`src/rtl/led_fade_pkg.sv`:
```
// rtl/led_fade_pkg.sv - shared types and helpers for the LED fader.
// LED_FADE_GAMMA_EN selects the quadratic brightness map; undefined gives a linear map.
package led_fade_pkg;

   typedef enum logic [1:0] {
      ST_OFF,
      ST_UP,
      ST_ON,
      ST_DOWN
   } state_e;

   localparam int unsigned MAP_W = 16;

   function automatic int unsigned cnt_width(input int unsigned div);
      return (div > 1) ? $clog2(div) : 1;
   endfunction

   // Callers truncate the result to their own PWM width; bits is that width.
   function automatic logic [MAP_W-1:0] bright_map(input logic [MAP_W-1:0] lvl,
                                                   input int unsigned bits);
      logic [MAP_W-1:0] max_v;
`ifdef LED_FADE_GAMMA_EN
      logic [2*MAP_W-1:0] prod;
`endif
      max_v = MAP_W'((32'd1 << bits) - 32'd1);
`ifdef LED_FADE_GAMMA_EN
      prod = {{MAP_W{1'b0}}, lvl} * {{MAP_W{1'b0}}, lvl};
      if (lvl == max_v)
         return max_v;
      return MAP_W'(prod >> bits);
`else
      return lvl & max_v;
`endif
   endfunction

endpackage

```
`src/rtl/led_fade_pwm_gen.sv`:
```
// rtl/led_fade_pwm_gen.sv - free-running PWM with duty latched at period end.
module pwm_gen
   import led_fade_pkg::*;
#(
   parameter int unsigned PWM_BITS = 8
) (
   input  logic                clock,
   input  logic                reset,
   input  logic [PWM_BITS-1:0] duty_in,
   output logic                pwm_out
);

   localparam logic [PWM_BITS-1:0] MAX = '1;

   logic [PWM_BITS-1:0] cnt_q;
   logic [PWM_BITS-1:0] duty_q;
   logic                pwm_q;

   // Duty only updates at the period boundary so a period is never split.
   always_ff @(posedge clock) begin
      if (reset) begin
         cnt_q  <= '0;
         duty_q <= '0;
         pwm_q  <= 1'b0;
      end else begin
         cnt_q <= cnt_q + 1'b1;
         if (cnt_q == MAX)
            duty_q <= duty_in;
         pwm_q <= (duty_q == MAX) || (cnt_q < duty_q);
      end
   end

   assign pwm_out = pwm_q;

endmodule

```
`src/rtl/led_fade.sv`:
```
// rtl/led_fade.sv - soft-edge LED driver: ramps brightness on led_in edges, drives PWM.
// Brightness map is set by LED_FADE_GAMMA_EN (see led_fade_pkg).
module led_fade
   import led_fade_pkg::*;
#(
   parameter int unsigned PWM_BITS = 8,
   parameter int unsigned RAMP_DIV = 19_608
) (
   input  logic                clock,
   input  logic                reset,
   input  logic                led_in,
   output logic                pwm_out,
   output logic [PWM_BITS-1:0] level,
   output logic                busy
);

   localparam int unsigned         CNT_W    = cnt_width(RAMP_DIV);
   localparam logic [PWM_BITS-1:0] MAX      = '1;
   localparam logic [CNT_W-1:0]    DIV_LAST = CNT_W'(RAMP_DIV - 1);

   state_e              state_q, state_d;
   logic [PWM_BITS-1:0] level_q, level_d;
   logic [CNT_W-1:0]    pre_q, pre_d;
   logic                led_q;
   logic                tick;
   logic [PWM_BITS-1:0] duty;

   assign busy = (state_q == ST_UP) || (state_q == ST_DOWN);
   assign tick = (pre_q == DIV_LAST);

   always_ff @(posedge clock) begin
      if (reset) begin
         state_q <= ST_OFF;
         level_q <= '0;
         pre_q   <= '0;
         led_q   <= 1'b0;
      end else begin
         state_q <= state_d;
         level_q <= level_d;
         pre_q   <= pre_d;
         led_q   <= led_in;
      end
   end

   // A reversal takes priority over a tick so the level never jumps.
   always_comb begin
      state_d = state_q;
      level_d = level_q;
      unique case (state_q)
         ST_OFF: if (led_q) state_d = ST_UP;
         ST_UP: begin
            if (!led_q)
               state_d = ST_DOWN;
            else if (level_q == MAX)
               state_d = ST_ON;
            else if (tick) begin
               level_d = level_q + 1'b1;
               if (level_q == MAX - 1'b1)
                  state_d = ST_ON;
            end
         end
         ST_ON: if (!led_q) state_d = ST_DOWN;
         ST_DOWN: begin
            if (led_q)
               state_d = ST_UP;
            else if (level_q == '0)
               state_d = ST_OFF;
            else if (tick) begin
               level_d = level_q - 1'b1;
               if (level_q == {{(PWM_BITS-1){1'b0}}, 1'b1})
                  state_d = ST_OFF;
            end
         end
      endcase

      pre_d = '0;
      if (busy && (state_d == state_q) && !tick)
         pre_d = pre_q + 1'b1;
   end

   assign duty  = PWM_BITS'(bright_map(MAP_W'(level_q), PWM_BITS));
   assign level = level_q;

   pwm_gen #(
      .PWM_BITS(PWM_BITS)
   ) u_pwm (
      .clock   (clock),
      .reset   (reset),
      .duty_in (duty),
      .pwm_out (pwm_out)
   );

endmodule
```
`config.mk`:
```
export PLATFORM = ihp-sg13g2
export DESIGN_NAME = led_fade
export DESIGN_NICKNAME = d
export VERILOG_FILES = /design/src/rtl/led_fade_pkg.sv /design/src/rtl/led_fade_pwm_gen.sv /design/src/rtl/led_fade.sv
export SDC_FILE = /design/constraint.sdc
export NUM_CORES = 1
export LEC_CHECK = 0
export ABC_AREA = 1
export BUFFER_PORTS_ARGS = -buffer_cell sg13g2_buf_2
export CORE_UTILIZATION = 30
export DETAILED_ROUTE_END_ITERATION = 12
export HOLD_SLACK_MARGIN = 0.06
export PLACE_DENSITY = 0.42
export SYNTH_ARGS = -nofsm -noshare
export SYNTH_HDL_FRONTEND = slang
export SYNTH_HIERARCHICAL = 1
export SYNTH_SLANG_ARGS = --single-unit
```
`constraint.sdc`:
```
create_clock -name clock -period 1.35 [get_ports clock]
set_input_delay 0.0675 -clock clock [delete_from_list [all_inputs] [get_ports clock]]
set_output_delay 0.0675 -clock clock [all_outputs]
set_load 0.005 [all_outputs]
```
# After elaboration in Yosys (flattened, before gate mapping)
# Cells that the tools add are included.
[totals]
output_inout_bits = 10
inputBits = 3
register_bits = 43
word_cells = 57
[classes]
magnitude_cmp = 1
reduce_logical = 10
n_addsub = 4
mux = 18
eq_ne = 16
n_bitwise = 1
[op_table]
columns = ["operator", "n"]
rows = [
  ["$mux 8", 6],
  ["$eq 8x8->1 const B", 4],
  ["$mux 2", 10],
  ["$add 8x1->8 const B", 2],
  ["$pmux 8 s2", 1],
  ["$add 15x1->15 const B", 1],
  ["$eq 15x15->1 const B", 1],
  ["$ne 2x2->1 const B", 6],
  ["$eq 8x1->1 const B", 1],
  ["$logic_not 8->1", 1],
  ["$lt 8x8->1", 1],
  ["$pmux 2 s4", 1],
  ["$sub 8x1->8 const B", 1],
  ["$reduce_and 7->1", 1],
  ["$eq 2x2->1 const B", 2],
  ["$eq 2x1->1 const B", 1],
  ["$eq 2x2->1", 1],
  ["$logic_and 1x1->1", 2],
  ["$logic_not 2->1", 1],
  ["$logic_or 1x1->1", 2],
  ["$reduce_bool 2->1", 1],
  ["$reduce_or 2->1", 1],
  ["$logic_not 1->1", 1],
  ["$not 1->1", 1],
]

# Depth between registers and ports, before layout
# Gate-level depths: netlist of run 1.
[depth]
depth_word = 11
ltp_mapped = 11
ltp_nobuf = 11

# Hierarchy
# The synthesis of run 1 kept the hierarchy.
[modules_own_cells]
columns = ["mod", "cells_each", "instances", "seq_area_each_um2", "area_per_inst_um2"]
rows = [
  ["led_fade", 188, 1, 1273.7, 2603.6],
  ["pwm_gen", 126, 1, 832.8, 1683.7],
]

# Worst setup path after synthesis of run 1
# Ideal clock, no wire load.
[synth_path]
path_kind = "register -> register"
startpoint = "reg pre_q[0]"
endpoint = "reg pre_q[14]"
t_required_ns = 1.231
synth_period_minus_slack_ns = 1.253
path_buffers = 0
t_arrival_ns = 1.134
setup_slack_ns = 0.097
setup_time_ns = 0.119
path_stages_with_launch = 10
path_cell_list = "dfrbpq_1 > nand2_2 > nor3_2 > nand4_1 > nor3_2 > nand3_1 > nor3_2 > nand2_2 > nand2b_2 > nor2b_2"
[synth_via]
elab_chain_cells = 10
word_cells_on_any_way = 15
classes_between = "1 x add/sub; 2 x eq/ne; 7 x mux; 1 x bitwise; 4 x reduce/logical"
[synth_lines]
columns = ["item", "line_no", "rtl"]
rows = [
  ["start, declared", "led_fade.sv:23", "logic [CNT_W-1:0] pre_q, pre_d;"],
  ["start signal, assigned", "led_fade.sv:40", "pre_q <= pre_d;"],
  ["$eq 15x15->1", "led_fade.sv:29", "assign tick = (pre_q == DIV_LAST);"],
  ["$mux 2, on equally long branches", "led_fade.sv:68, led_fade.sv:56", ""],
  ["$mux 2, on equally long branches", "led_fade.sv:66, led_fade.sv:54", ""],
  ["$mux 2, on equally long branches", "led_fade.sv:64, led_fade.sv:52", ""],
  ["$pmux 2 s4", "led_fade.sv:49", "unique case (state_q)"],
  ["$eq 2x2->1", "led_fade.sv:77", "if (busy && (state_d == state_q) && !tick)"],
  ["$logic_and 1x1->1 (2 in series)", "led_fade.sv:77", ""],
  ["$not 1->1 (no line)", "n/a", ""],
  ["$reduce_or 2->1 (no line)", "n/a", ""],
]
# Several ways; a longest one is shown, not always the timed one.
# A chain may end at the register's enable or synchronous reset.

# Worst setup path after layout of run 1
[layout_path]
startpoint = "reg pre_q[0]"
endpoint = "reg pre_q[13]"
# The elaborated chain is that of the path after synthesis.

==> flow_metrics.tcl, run 1 <==
set metrics [dict create \
    timing.final.crit_share_pct 95.24 \
    fin_skew_ns 0.007277 \
    maxSlewViolCount 0 \
    yosysMostFrequentCell "inv_1" \
    setup_viol 0 \
    antenna_cells 0 \
    slew-limit-headroom_pct 92.29 \
    leakagePower_uw 0.5511 \
    cts_made_buffers 9 \
    grt_overflow 0 \
    arrival_ns 1.40 \
    path_clk_slew_ns 0.05 \
    yosysTopAreaCellShare_pct 49.13 \
    cp_max_fo 4 \
    drtIter0Drc 72 \
    clkPwrFrac_pct 22.4 \
    crit_path_frequent_cell "nor3_2" \
    ir_drop_uv 8757 \
    place.gp.congestion 0.4745 \
    vias 2048 \
    status "finished clean" \
    clk_latency_ns 0.23 \
    crit_type "reg -> reg" \
    coreArea_um2 13950 \
    clockBufferDepth 2 \
    rsz0062_at_grt "yes" \
    switching_share_pct 17.21 \
    synth_area_per_cell_um2 13.65 \
    vias_per_cell 4.995 \
    worstSetupStartpointType "flop" \
    critPathMaxStageDelay_ns 0.20 \
    end_kind "flop" \
    synth_cell_types 24 \
    dr.pass1.iters 4 \
    crit_path_cell_trace "nand2_2 > nor3_2 > nand4_1 > nor3_2 > nand3_1 > nor3_2 > buf_1 > o21ai_1 > nor2b_1" \
    rows 31 \
    grt_use_total_pct 4.287 \
    ys_seq_area_share_pct 49.13 \
    ios 13 \
    clock-root-buffer "buf_4" \
    post_route_cells_drive_above_1_share_pct 12.93 \
    finalNonFillerCells 410 \
    fin_setup_tns_ns 0 \
    synth_cells 314 \
    die-area_um2 23880 \
    ys_ff_latch 43 \
    tap_cells 0 \
    cts_tree "done" \
    port_buffers 12 \
    tightest_slew_ns 0.1933 \
    final_net_count 410 \
    wire_per_inst_um 16.97 \
    totalWireLength_um 6957 \
    drv_fanout 0 \
    die_w_um 154.5 \
    drc 0 \
    grt_max_degree 9 \
    cts_sinks 43 \
    dp.cells 386 \
    n_fill_cell 959 \
    drtAntennaViolNets 0 \
    fin_crit_ns 1.286 \
    hold_path.class "reg -> reg" \
    grt_pass1_vias 2190 \
    cts_max_level 3 \
    dieHeight_um 154.5 \
    hpwlAfterDp_um 5258 \
    worstPathRequired_ns 1.46 \
    yosys_warnings 4 \
    p_seq_share_pct 70.5 \
    drv_cap 0 \
    intPower_uw 2081 \
    hold_viol 0 \
    crit_path_top_delay_cell "dfrbpq_2" \
    initial_core_util_pct 30.74 \
    whs_ns 0.2711 \
    yosys-top-cells-count "inv_1 (53), nor2_1 (52), dfrbpq_1 (43), nand2_1 (43), nor3_1 (26)" \
    p_comb_share_pct 7.0 \
    yosys-top-cells-area "dfrbpq_1 (49%), nor2_1 (8.8%), nand2_1 (7.3%)" \
    p_switching_uw 432.7 \
    dominantRegCellSynth "dfrbpq_1" \
    power_density_nw_per_um2 486.1 \
    netlist_area_um2 4287 \
    grt_pass1_wl_um 11810 \
    area_delta_synth_final_pct 20.65 \
    synth_area_leader_cell "dfrbpq_1" \
    max_freq_ghz 0.7777 \
    grt_antenna_before_repair 0 \
]
-- worst max-delay path: cells and delay by family (launching register included) --
kind | cells | cell delay, ns
AO/OA/AOI/OAI | 1 | 0.05
AND/OR/NAND/NOR | 7 | 0.81
flip-flops | 1 | 0.20
buffers and inverters | 1 | 0.11
-- layout make-up --
type | count | area (um2) | area share [%]
timing repair buffer | 45 | 406.4 | 7.857
clock inverter | 5 | 27.22 | 0.5261
sequential | 43 | 2112 | 40.83
clock buffer | 9 | 130.6 | 2.525
inverter | 53 | 288.5 | 5.577
multi-input combinational | 212 | 1896 | 36.65
tie | 43 | 312.1 | 6.033
-- cell families (layout without fill, tap and decap cells) --
kind of cell              count (synthesis)  after routing  synth area share (%)
AOI/OAI and AO/OA                        31             31                 6.769
xor gates and xnor gates                  3              3                 1.016
buffers and inverters                    57            112                 7.618
DFF                                      43             43                 49.13
and+or+nand+nor                         178            178                 35.13
other                                     2             43                0.3386
-- metrics by stage --
step | total power (uW) | cell area (um2) | setup slack (ns) | util, %
after floorplan | 1907 | 4585 | 0.09683 | -
after global placement | 1959 | 4830 | 0.04022 | 34.63
after detailed placement | 1955 | 4830 | 0.04219 | 34.63
after CTS | 2539 | 5037 | 0.02642 | 36.11
after global routing | 2633 | 5173 | -0.09471 | 37.08
final | 2514 | 5173 | 0.06423 | 37.08
-- final timing paths --
| kind | start | depth (start not counted) | slack (ns) | end |
|---|---|---|---|---|
| worst min register to register | pre_q[0] | 1 | 0.27 | pre_q[0] |
| worst max register to register | pre_q[0] | 9 | 0.06 | pre_q[13] |
| worst min-delay path | pre_q[0] | 1 | 0.27 | pre_q[0] |
| worst max-delay path | pre_q[0] | 9 | 0.06 | pre_q[13] |
-- per-layer routing --
layer   wire length [um]  vias to the layer above  GRT usage [%]
Metal4                18                        0              0
Metal5                 0                        -              0
Metal1                 -                     1172              -
Metal3              3369                        6          7.731
Metal2              3569                      870          9.591
-- flip-flops by register name, summed over array words and instances, names as in the netlist --
name           flops
level              8
led_q              1
u_pwm/pwm_out      1
u_pwm/cnt_q        8
u_pwm/duty_q       8
state_q            2
pre_q             15
-- timing repair --
item	4_1_cts	5_1_grt
gates resized for setup	0	17
setup buffers	0	7
endpoints found under the setup margin	0	22
hold buffers	3	0
hold endpoints to repair	4	0
-- power groups by stage --
stage                     Clock [uW]  Sequential (uW)  Combinational (uW)
after floorplan                    0             1790                 114
after global placement             0             1800                 162
after detailed placement           0             1800                 158
final                            564             1770                 177
after CTS                        603             1770                 165
after global routing             655             1770                 204
-- placed cells by master (no fill, tap or decap) --
cell type       n
inv_1          58
nand2_1        43
nand4_1         2
nor4_1          1
a21o_1          1
nand2b_1        5
xnor2_1         3
nand2_2         5
dlygate4sd3_1   3
buf_4          10
buf_1          24
o21ai_1        10
nor2_2          4
buf_2          16
nand2b_2        1
tiehi          43
buf_8           1
a22oi_1         3
nor2b_1        13
nor2_1         48
nor2b_2         3
a21oi_2         1
nand3_1        22
dfrbpq_1       40
dfrbpq_2        3
nor3_2          9
nor3_1         21
nand3b_1        1
a21oi_1        16
(Power assumes the default switching activity.)
==> run 2: changes to the inputs <==
--- a/config.mk
+++ b/config.mk
@@ -5,12 +5,12 @@
 export SDC_FILE = /design/constraint.sdc
 export NUM_CORES = 1
 export LEC_CHECK = 0
-export ABC_AREA = 1
+export ABC_CLOCK_PERIOD_IN_PS = 1350
 export BUFFER_PORTS_ARGS = -buffer_cell sg13g2_buf_2
 export CORE_UTILIZATION = 30
 export DETAILED_ROUTE_END_ITERATION = 12
 export HOLD_SLACK_MARGIN = 0.06
-export PLACE_DENSITY = 0.42
+export PLACE_DENSITY = 0.41
 export SYNTH_ARGS = -nofsm -noshare
 export SYNTH_HDL_FRONTEND = slang
 export SYNTH_HIERARCHICAL = 1
==> constraint.sdc (replaced) <==
create_clock -name clock -period 1.35 [get_ports clock]
set_input_delay 0.0675 -clock clock [delete_from_list [all_inputs] [get_ports clock]]
set_output_delay 0.0675 -clock clock [all_outputs]
set_load 0.05 [all_outputs]
==> flow_metrics.tcl, run 2 <==
set metrics [dict create \
    cts_made_buffers 9 \
    cp_max_fo 7 \
    grt_pass1_wl_um 13110 \
    power_density_nw_per_um2 487.2 \
    vias_per_cell 5.403 \
    tightest_slew_ns 0.3130 \
    worstHoldStart "u_pwm/duty_q[7]" \
    coreArea_um2 14810 \
    final_cell_mix "dfrbpq_1 (43), tiehi (43), nor2_1 (33), buf_1 (25), inv_1 (22)" \
    post_route_cells_drive_above_1_share_pct 13.70 \
    design_area_um2 5222 \
    min_path_cells 2 \
    synth_area_per_cell_um2 16.36 \
    rows 32 \
    grt_max_degree 9 \
    setup_viol 0 \
    top_layer "Metal4" \
    netlist_area_um2 4516 \
    status "finished clean" \
    leakagePower_uw 0.6121 \
    final_net_count 365 \
    dieHeight_um 157.7 \
    area_delta_synth_final_pct 15.63 \
    yosys-top-cells-area "dfrbpq_1 (47%), xnor2_1 (5.5%), nor2_1 (5.3%)" \
    r2r_slack_ns 0.13 \
    r2r_cells 6 \
    crit_path_top_delay_cell "dfrbpq_1" \
    hold_path.class "reg -> reg" \
    ios 13 \
    finalNonFillerCells 365 \
    dr_wl_metal3_um 3350 \
    vias 1972 \
    totalWireLength_um 7776 \
    yosysTopAreaCellShare_pct 46.65 \
    min_to "u_pwm/duty_q[7]" \
    ir_drop_uv 4494 \
    regMostFlops "pre_q" \
    crit_path_frequent_cell "mux2_1" \
    clock-root-buffer "buf_4" \
    end_kind "flop" \
    drv_cap 0 \
    cts_tree "done" \
    maxSlewViolCount 0 \
    crit_path_cell_trace "nand4_1 > o21ai_1 > mux2_1 > buf_8 > nor4_2 > mux2_1" \
    drv_fanout 0 \
    critPathMaxStageDelay_ns 0.24 \
    die_w_um 157.7 \
    yosysMostFrequentCell "dfrbpq_1" \
    ys_ff_latch 43 \
    drc 0 \
    routed-wl-metal4_um 26 \
    timing.final.crit_share_pct 90.00 \
    fin_skew_ns 0.007911 \
    max_freq_ghz 0.8230 \
    reg2reg_from "level[2]" \
    synth_area_leader_cell "dfrbpq_1" \
    hpwlAfterDp_um 5866 \
    fin_setup_tns_ns 0 \
    metal2_length_um 4399 \
    clockBufferDepth 2 \
    arrival_ns 1.33 \
    fin_crit_ns 1.215 \
    slew-limit-headroom_pct 87.52 \
    dominantRegCellSynth "dfrbpq_1" \
    cts_max_level 3 \
    worstSetupStartpointType "flop" \
    yosys-top-cells-count "dfrbpq_1 (43), nor2_1 (33), nand2_1 (21)" \
    rr_endpoint "level[6]" \
    wire_per_inst_um 21.30 \
    clk_latency_ns 0.24 \
    drtAntennaViolNets 0 \
    die-area_um2 24870 \
    largest_reg_flops 15 \
    place.gp.congestion 0.4479 \
    dp.cells 347 \
    grt_antenna_before_repair 0 \
    grt_pass1_vias 2108 \
    initial_core_util_pct 30.50 \
    grt_use_total_pct 4.713 \
    port_buffers 12 \
    cts_sinks 43 \
    ys_seq_area_share_pct 46.65 \
    dr.pass1.iters 4 \
    yosys_warnings 4 \
    hold_viol 0 \
    worstPathRequired_ns 1.47 \
    synth_cell_types 33 \
    p_total_uw 2544 \
    dpl-instance-area_um2 5013 \
    path_clk_slew_ns 0.05 \
    antenna_cells 0 \
    rsz0062_at_grt "no" \
    grt_overflow 0 \
    drtIter0Drc 75 \
    tap_cells 0 \
    synth_cells 276 \
    crit_type "reg -> reg" \
]
## run 2: cell count changes after synthesis, sizes merged, moves of 5 or more
| cell | delta |
|---|---|
| nor2 | -18 |
| nand4 | +9 |
| a221oi | +5 |
| mux2 | +8 |
| xnor2 | +14 |
| nand3 | -14 |
| nor3 | -18 |
| xor2 | +8 |
| inv | -36 |
| nor4 | +12 |
| buf | +9 |
| nand2 | -19 |
## run 2: power by group
part / switching [uW] / total (uW) / internal (uW)
logic: 126 / 200 / 74.4
clock network: 312 / 569 / 257
registers: 16.1 / 1770 / 1760
## run 2: worst max-delay path by stage
stage | from | to | cells after the start
floorplan | level[1] | level[5] | 6
global placement | u_pwm/cnt_q[1] | u_pwm/duty_q[4] | 6
detailed placement | u_pwm/cnt_q[2] | u_pwm/duty_q[0] | 6
CTS | u_pwm/cnt_q[2] | u_pwm/duty_q[4] | 6
global route | state_q[1] | level[6] | 5
finish | level[2] | level[6] | 6
## run 2: per-layer routing
layer   global-route usage [%]  vias to the layer above
Metal4                       0                        0
Metal1                       -                     1104
Metal5                       0                        -
Metal2                   11.96                      860
Metal3                   7.396                        8
## run 2: stage by stage
stage          hold slack, ns  utilization, %  setup slack (ns)
3_5_place_dp           0.2219           33.86           0.09281
2_1_floorplan          0.1576               -           0.03570
4_1_cts                0.3314           35.15           0.07968
6_report               0.3309           35.27            0.1350
3_3_place_gp           0.2221           33.86            0.1130
5_1_grt                0.3402           35.27           0.01021
## run 2: cells by family (layout without fill, tap and decap cells)
| family | count (synthesis) | count (layout) | synth area share, % |
|---|---|---|---|
| buffers and inverters | 30 | 78 | 5.705 |
| other | 2 | 43 | 0.3214 |
| muxes | 8 | 8 | 3.214 |
| AOI/OAI and AO/OA | 32 | 32 | 8.354 |
| xor gates and xnor gates | 25 | 25 | 8.036 |
| DFF | 43 | 43 | 46.65 |
| and+or+nand+nor | 136 | 136 | 27.72 |
## run 2: worst max-delay path, delay by kind of cell, from the launching register on
kind            cells  cell delay (ns)
buf+inv             1             0.11
compound gates      1             0.19
simple gates        2             0.24
mux                 2             0.33
flops               1             0.24
## run 2: area by class of cell
type / count / area, um2
repair buffers: 47 / 415.5
tie cells: 43 / 312.1
clock inverters: 5 / 27.22
multi-input cells: 201 / 2137
inverters: 17 / 92.53
fillers: 972 / 9584
clock buffers: 9 / 130.6
flip-flops and latches: 43 / 2107
## run 2: timing repair
| item | 4_1_cts | 5_1_grt |
|---|---|---|
| hold endpoints to repair | 5 | 0 |
| setup buffers | 0 | 2 |
| endpoints found under the setup margin | 0 | 16 |
| resized for setup | 0 | 1 |
| hold buffers | 2 | 0 |
==> run 3: changes to the inputs <==
--- a/config.mk
+++ b/config.mk
@@ -7,10 +7,12 @@
 export LEC_CHECK = 0
 export ABC_CLOCK_PERIOD_IN_PS = 1350
 export BUFFER_PORTS_ARGS = -buffer_cell sg13g2_buf_2
+export CELL_PAD_IN_SITES_DETAIL_PLACEMENT = 0
+export CELL_PAD_IN_SITES_GLOBAL_PLACEMENT = 2
 export CORE_UTILIZATION = 30
 export DETAILED_ROUTE_END_ITERATION = 12
 export HOLD_SLACK_MARGIN = 0.06
-export PLACE_DENSITY = 0.41
+export PLACE_DENSITY = 0.58
 export SYNTH_ARGS = -nofsm -noshare
 export SYNTH_HDL_FRONTEND = slang
 export SYNTH_HIERARCHICAL = 1
==> flow_metrics.tcl, run 3 (synthesis results as in run 2) <==
set metrics [dict create \
    antenna_cells 0 \
    finalNonFillerCells 375 \
    hpwlAfterDp_um 5965 \
    grt_max_degree 9 \
    fin_crit_ns 1.223 \
    dr_wl_metal3_um 3440 \
    coreArea_um2 14810 \
    worstSetupStartpointType "flop" \
    path_clk_slew_ns 0.05 \
    regMostFlops "pre_q" \
    drc 0 \
    max_freq_ghz 0.8176 \
    fin_skew_ns 0.004213 \
    clock-root-buffer "buf_4" \
    grt_antenna_before_repair 0 \
    dr.pass1.iters 4 \
    hold_viol 0 \
    p_comb_share_pct 8.6 \
    drtAntennaViolNets 0 \
    setup_viol 0 \
    vias 1951 \
    drtIter0Drc 73 \
    drv_fanout 0 \
    clk_latency_ns 0.23 \
    r2r_slack_ns 0.13 \
    crit_type "reg -> reg" \
    cts_sinks 43 \
    final_net_count 375 \
    drv_cap 0 \
    grt_pass1_vias 2084 \
    wire_per_inst_um 20.51 \
    arrival_ns 1.34 \
    post_route_cells_drive_above_1_share_pct 12.80 \
    top_layer "Metal4" \
    die-area_um2 24870 \
    clockBufferDepth 2 \
    leakagePower_uw 0.6040 \
    cts_tree "done" \
    vias_per_cell 5.203 \
    p_switching_uw 452.5 \
    status "finished clean" \
    clkPwrFrac_pct 22.0 \
    rsz0062_at_grt "yes" \
    die_w_um 157.7 \
    dieHeight_um 157.7 \
    initial_core_util_pct 30.50 \
    timing.final.crit_share_pct 90.60 \
    dp.cells 358 \
    port_buffers 12 \
    slew-limit-headroom_pct 90.74 \
    tightest_slew_ns 0.2323 \
    metal2_length_um 4237 \
    grt_overflow 0 \
    maxSlewViolCount 0 \
    rows 32 \
    intPower_uw 2096 \
    routed-wl-metal4_um 16 \
    hold_path.class "in -> reg" \
    final_cell_mix "dfrbpq_1 (43), tiehi (43), buf_1 (38), nor2_1 (33), inv_1 (22)" \
    switching_share_pct 17.75 \
    place.gp.congestion 0.4527 \
    worstPathRequired_ns 1.46 \
    ir_drop_uv 12400 \
    fin_setup_tns_ns 0 \
    ios 13 \
    power_density_nw_per_um2 481.7 \
    end_kind "flop" \
    cp_max_fo 8 \
    area_delta_synth_final_pct 17.20 \
    largest_reg_flops 15 \
    totalWireLength_um 7693 \
    cts_made_buffers 9 \
    grt_pass1_wl_um 12950 \
    p_seq_share_pct 69.5 \
    grt_use_total_pct 4.636 \
    tap_cells 0 \
    cts_max_level 3 \
]
## run 3: changes by cell type in the layout (fill, tap and decap cells not counted)
cell	previous run	this run
buf_2	18	14
buf_1	25	38
buf_4	10	12
dlygate4sd3_1	2	1
## run 3: repair_timing
action	CTS	global route
resized for setup	0	1
setup buffers	0	2
endpoints found under the setup margin	0	16
hold buffers	1	0
hold endpoints to repair	1	0
## run 3: layout make-up
class	instances	area, um2
Timing Repair Buffer	57	486.3
Tie cell	43	312.1
Clock inverter	5	27.22
Multi-Input combinational cell	201	2137
Sequential cell	43	2107
Clock buffer	9	130.6
Fill cell	992	9513
Inverter	17	92.53
## run 3: worst max-delay path, stage by stage, from the launching register on
cell      delay (ns)
dfrbpq_1        0.19
nand3_1         0.15
nor4_1          0.17
nand4_1         0.14
buf_4           0.14
nor3_1          0.14
mux2_1          0.18
## run 3: metrics by stage
| stage | utilization, % | power, uW | area [um2] | worst slack (ns) | hold slack [ns] |
|---|---|---|---|---|---|
| after floorplan | - | 1961 | 4814 | 0.03570 | 0.1576 |
| after global placement | 34.42 | 2015 | 5097 | 0.08510 | 0.2217 |
| after detailed placement | 34.42 | 2011 | 5097 | 0.09182 | 0.2227 |
| after CTS | 35.60 | 2588 | 5271 | 0.07154 | 0.09425 |
| after global routing | 35.75 | 2663 | 5293 | -0.006856 | 0.08976 |
| final | 35.75 | 2549 | 5293 | 0.1270 | 0.1012 |
## run 3: final timing paths
path | start | depth (start not counted) | to
setup / recovery | pre_q[2] | 6 | level[2]
hold / removal | reset | 3 | level[4]
setup reg to reg | pre_q[2] | 6 | level[2]
hold reg to reg | u_pwm/duty_q[0] | 2 | u_pwm/duty_q[0]
## run 3: metal layers
layer   global-route usage (%)  vias up
Metal1                       -     1126
Metal2                   11.38      819
Metal3                   7.568        6
Metal4                       0        0
Metal5                       0        -
## run 3: power by group through the flow
stage	sequential [uW]	combinational (uW)	clock, uW
CTS	1770	219	600
global route	1770	242	652
finish	1770	218	560
floorplan	1820	142	0
detailed placement	1790	216	0
global placement	1790	220	0
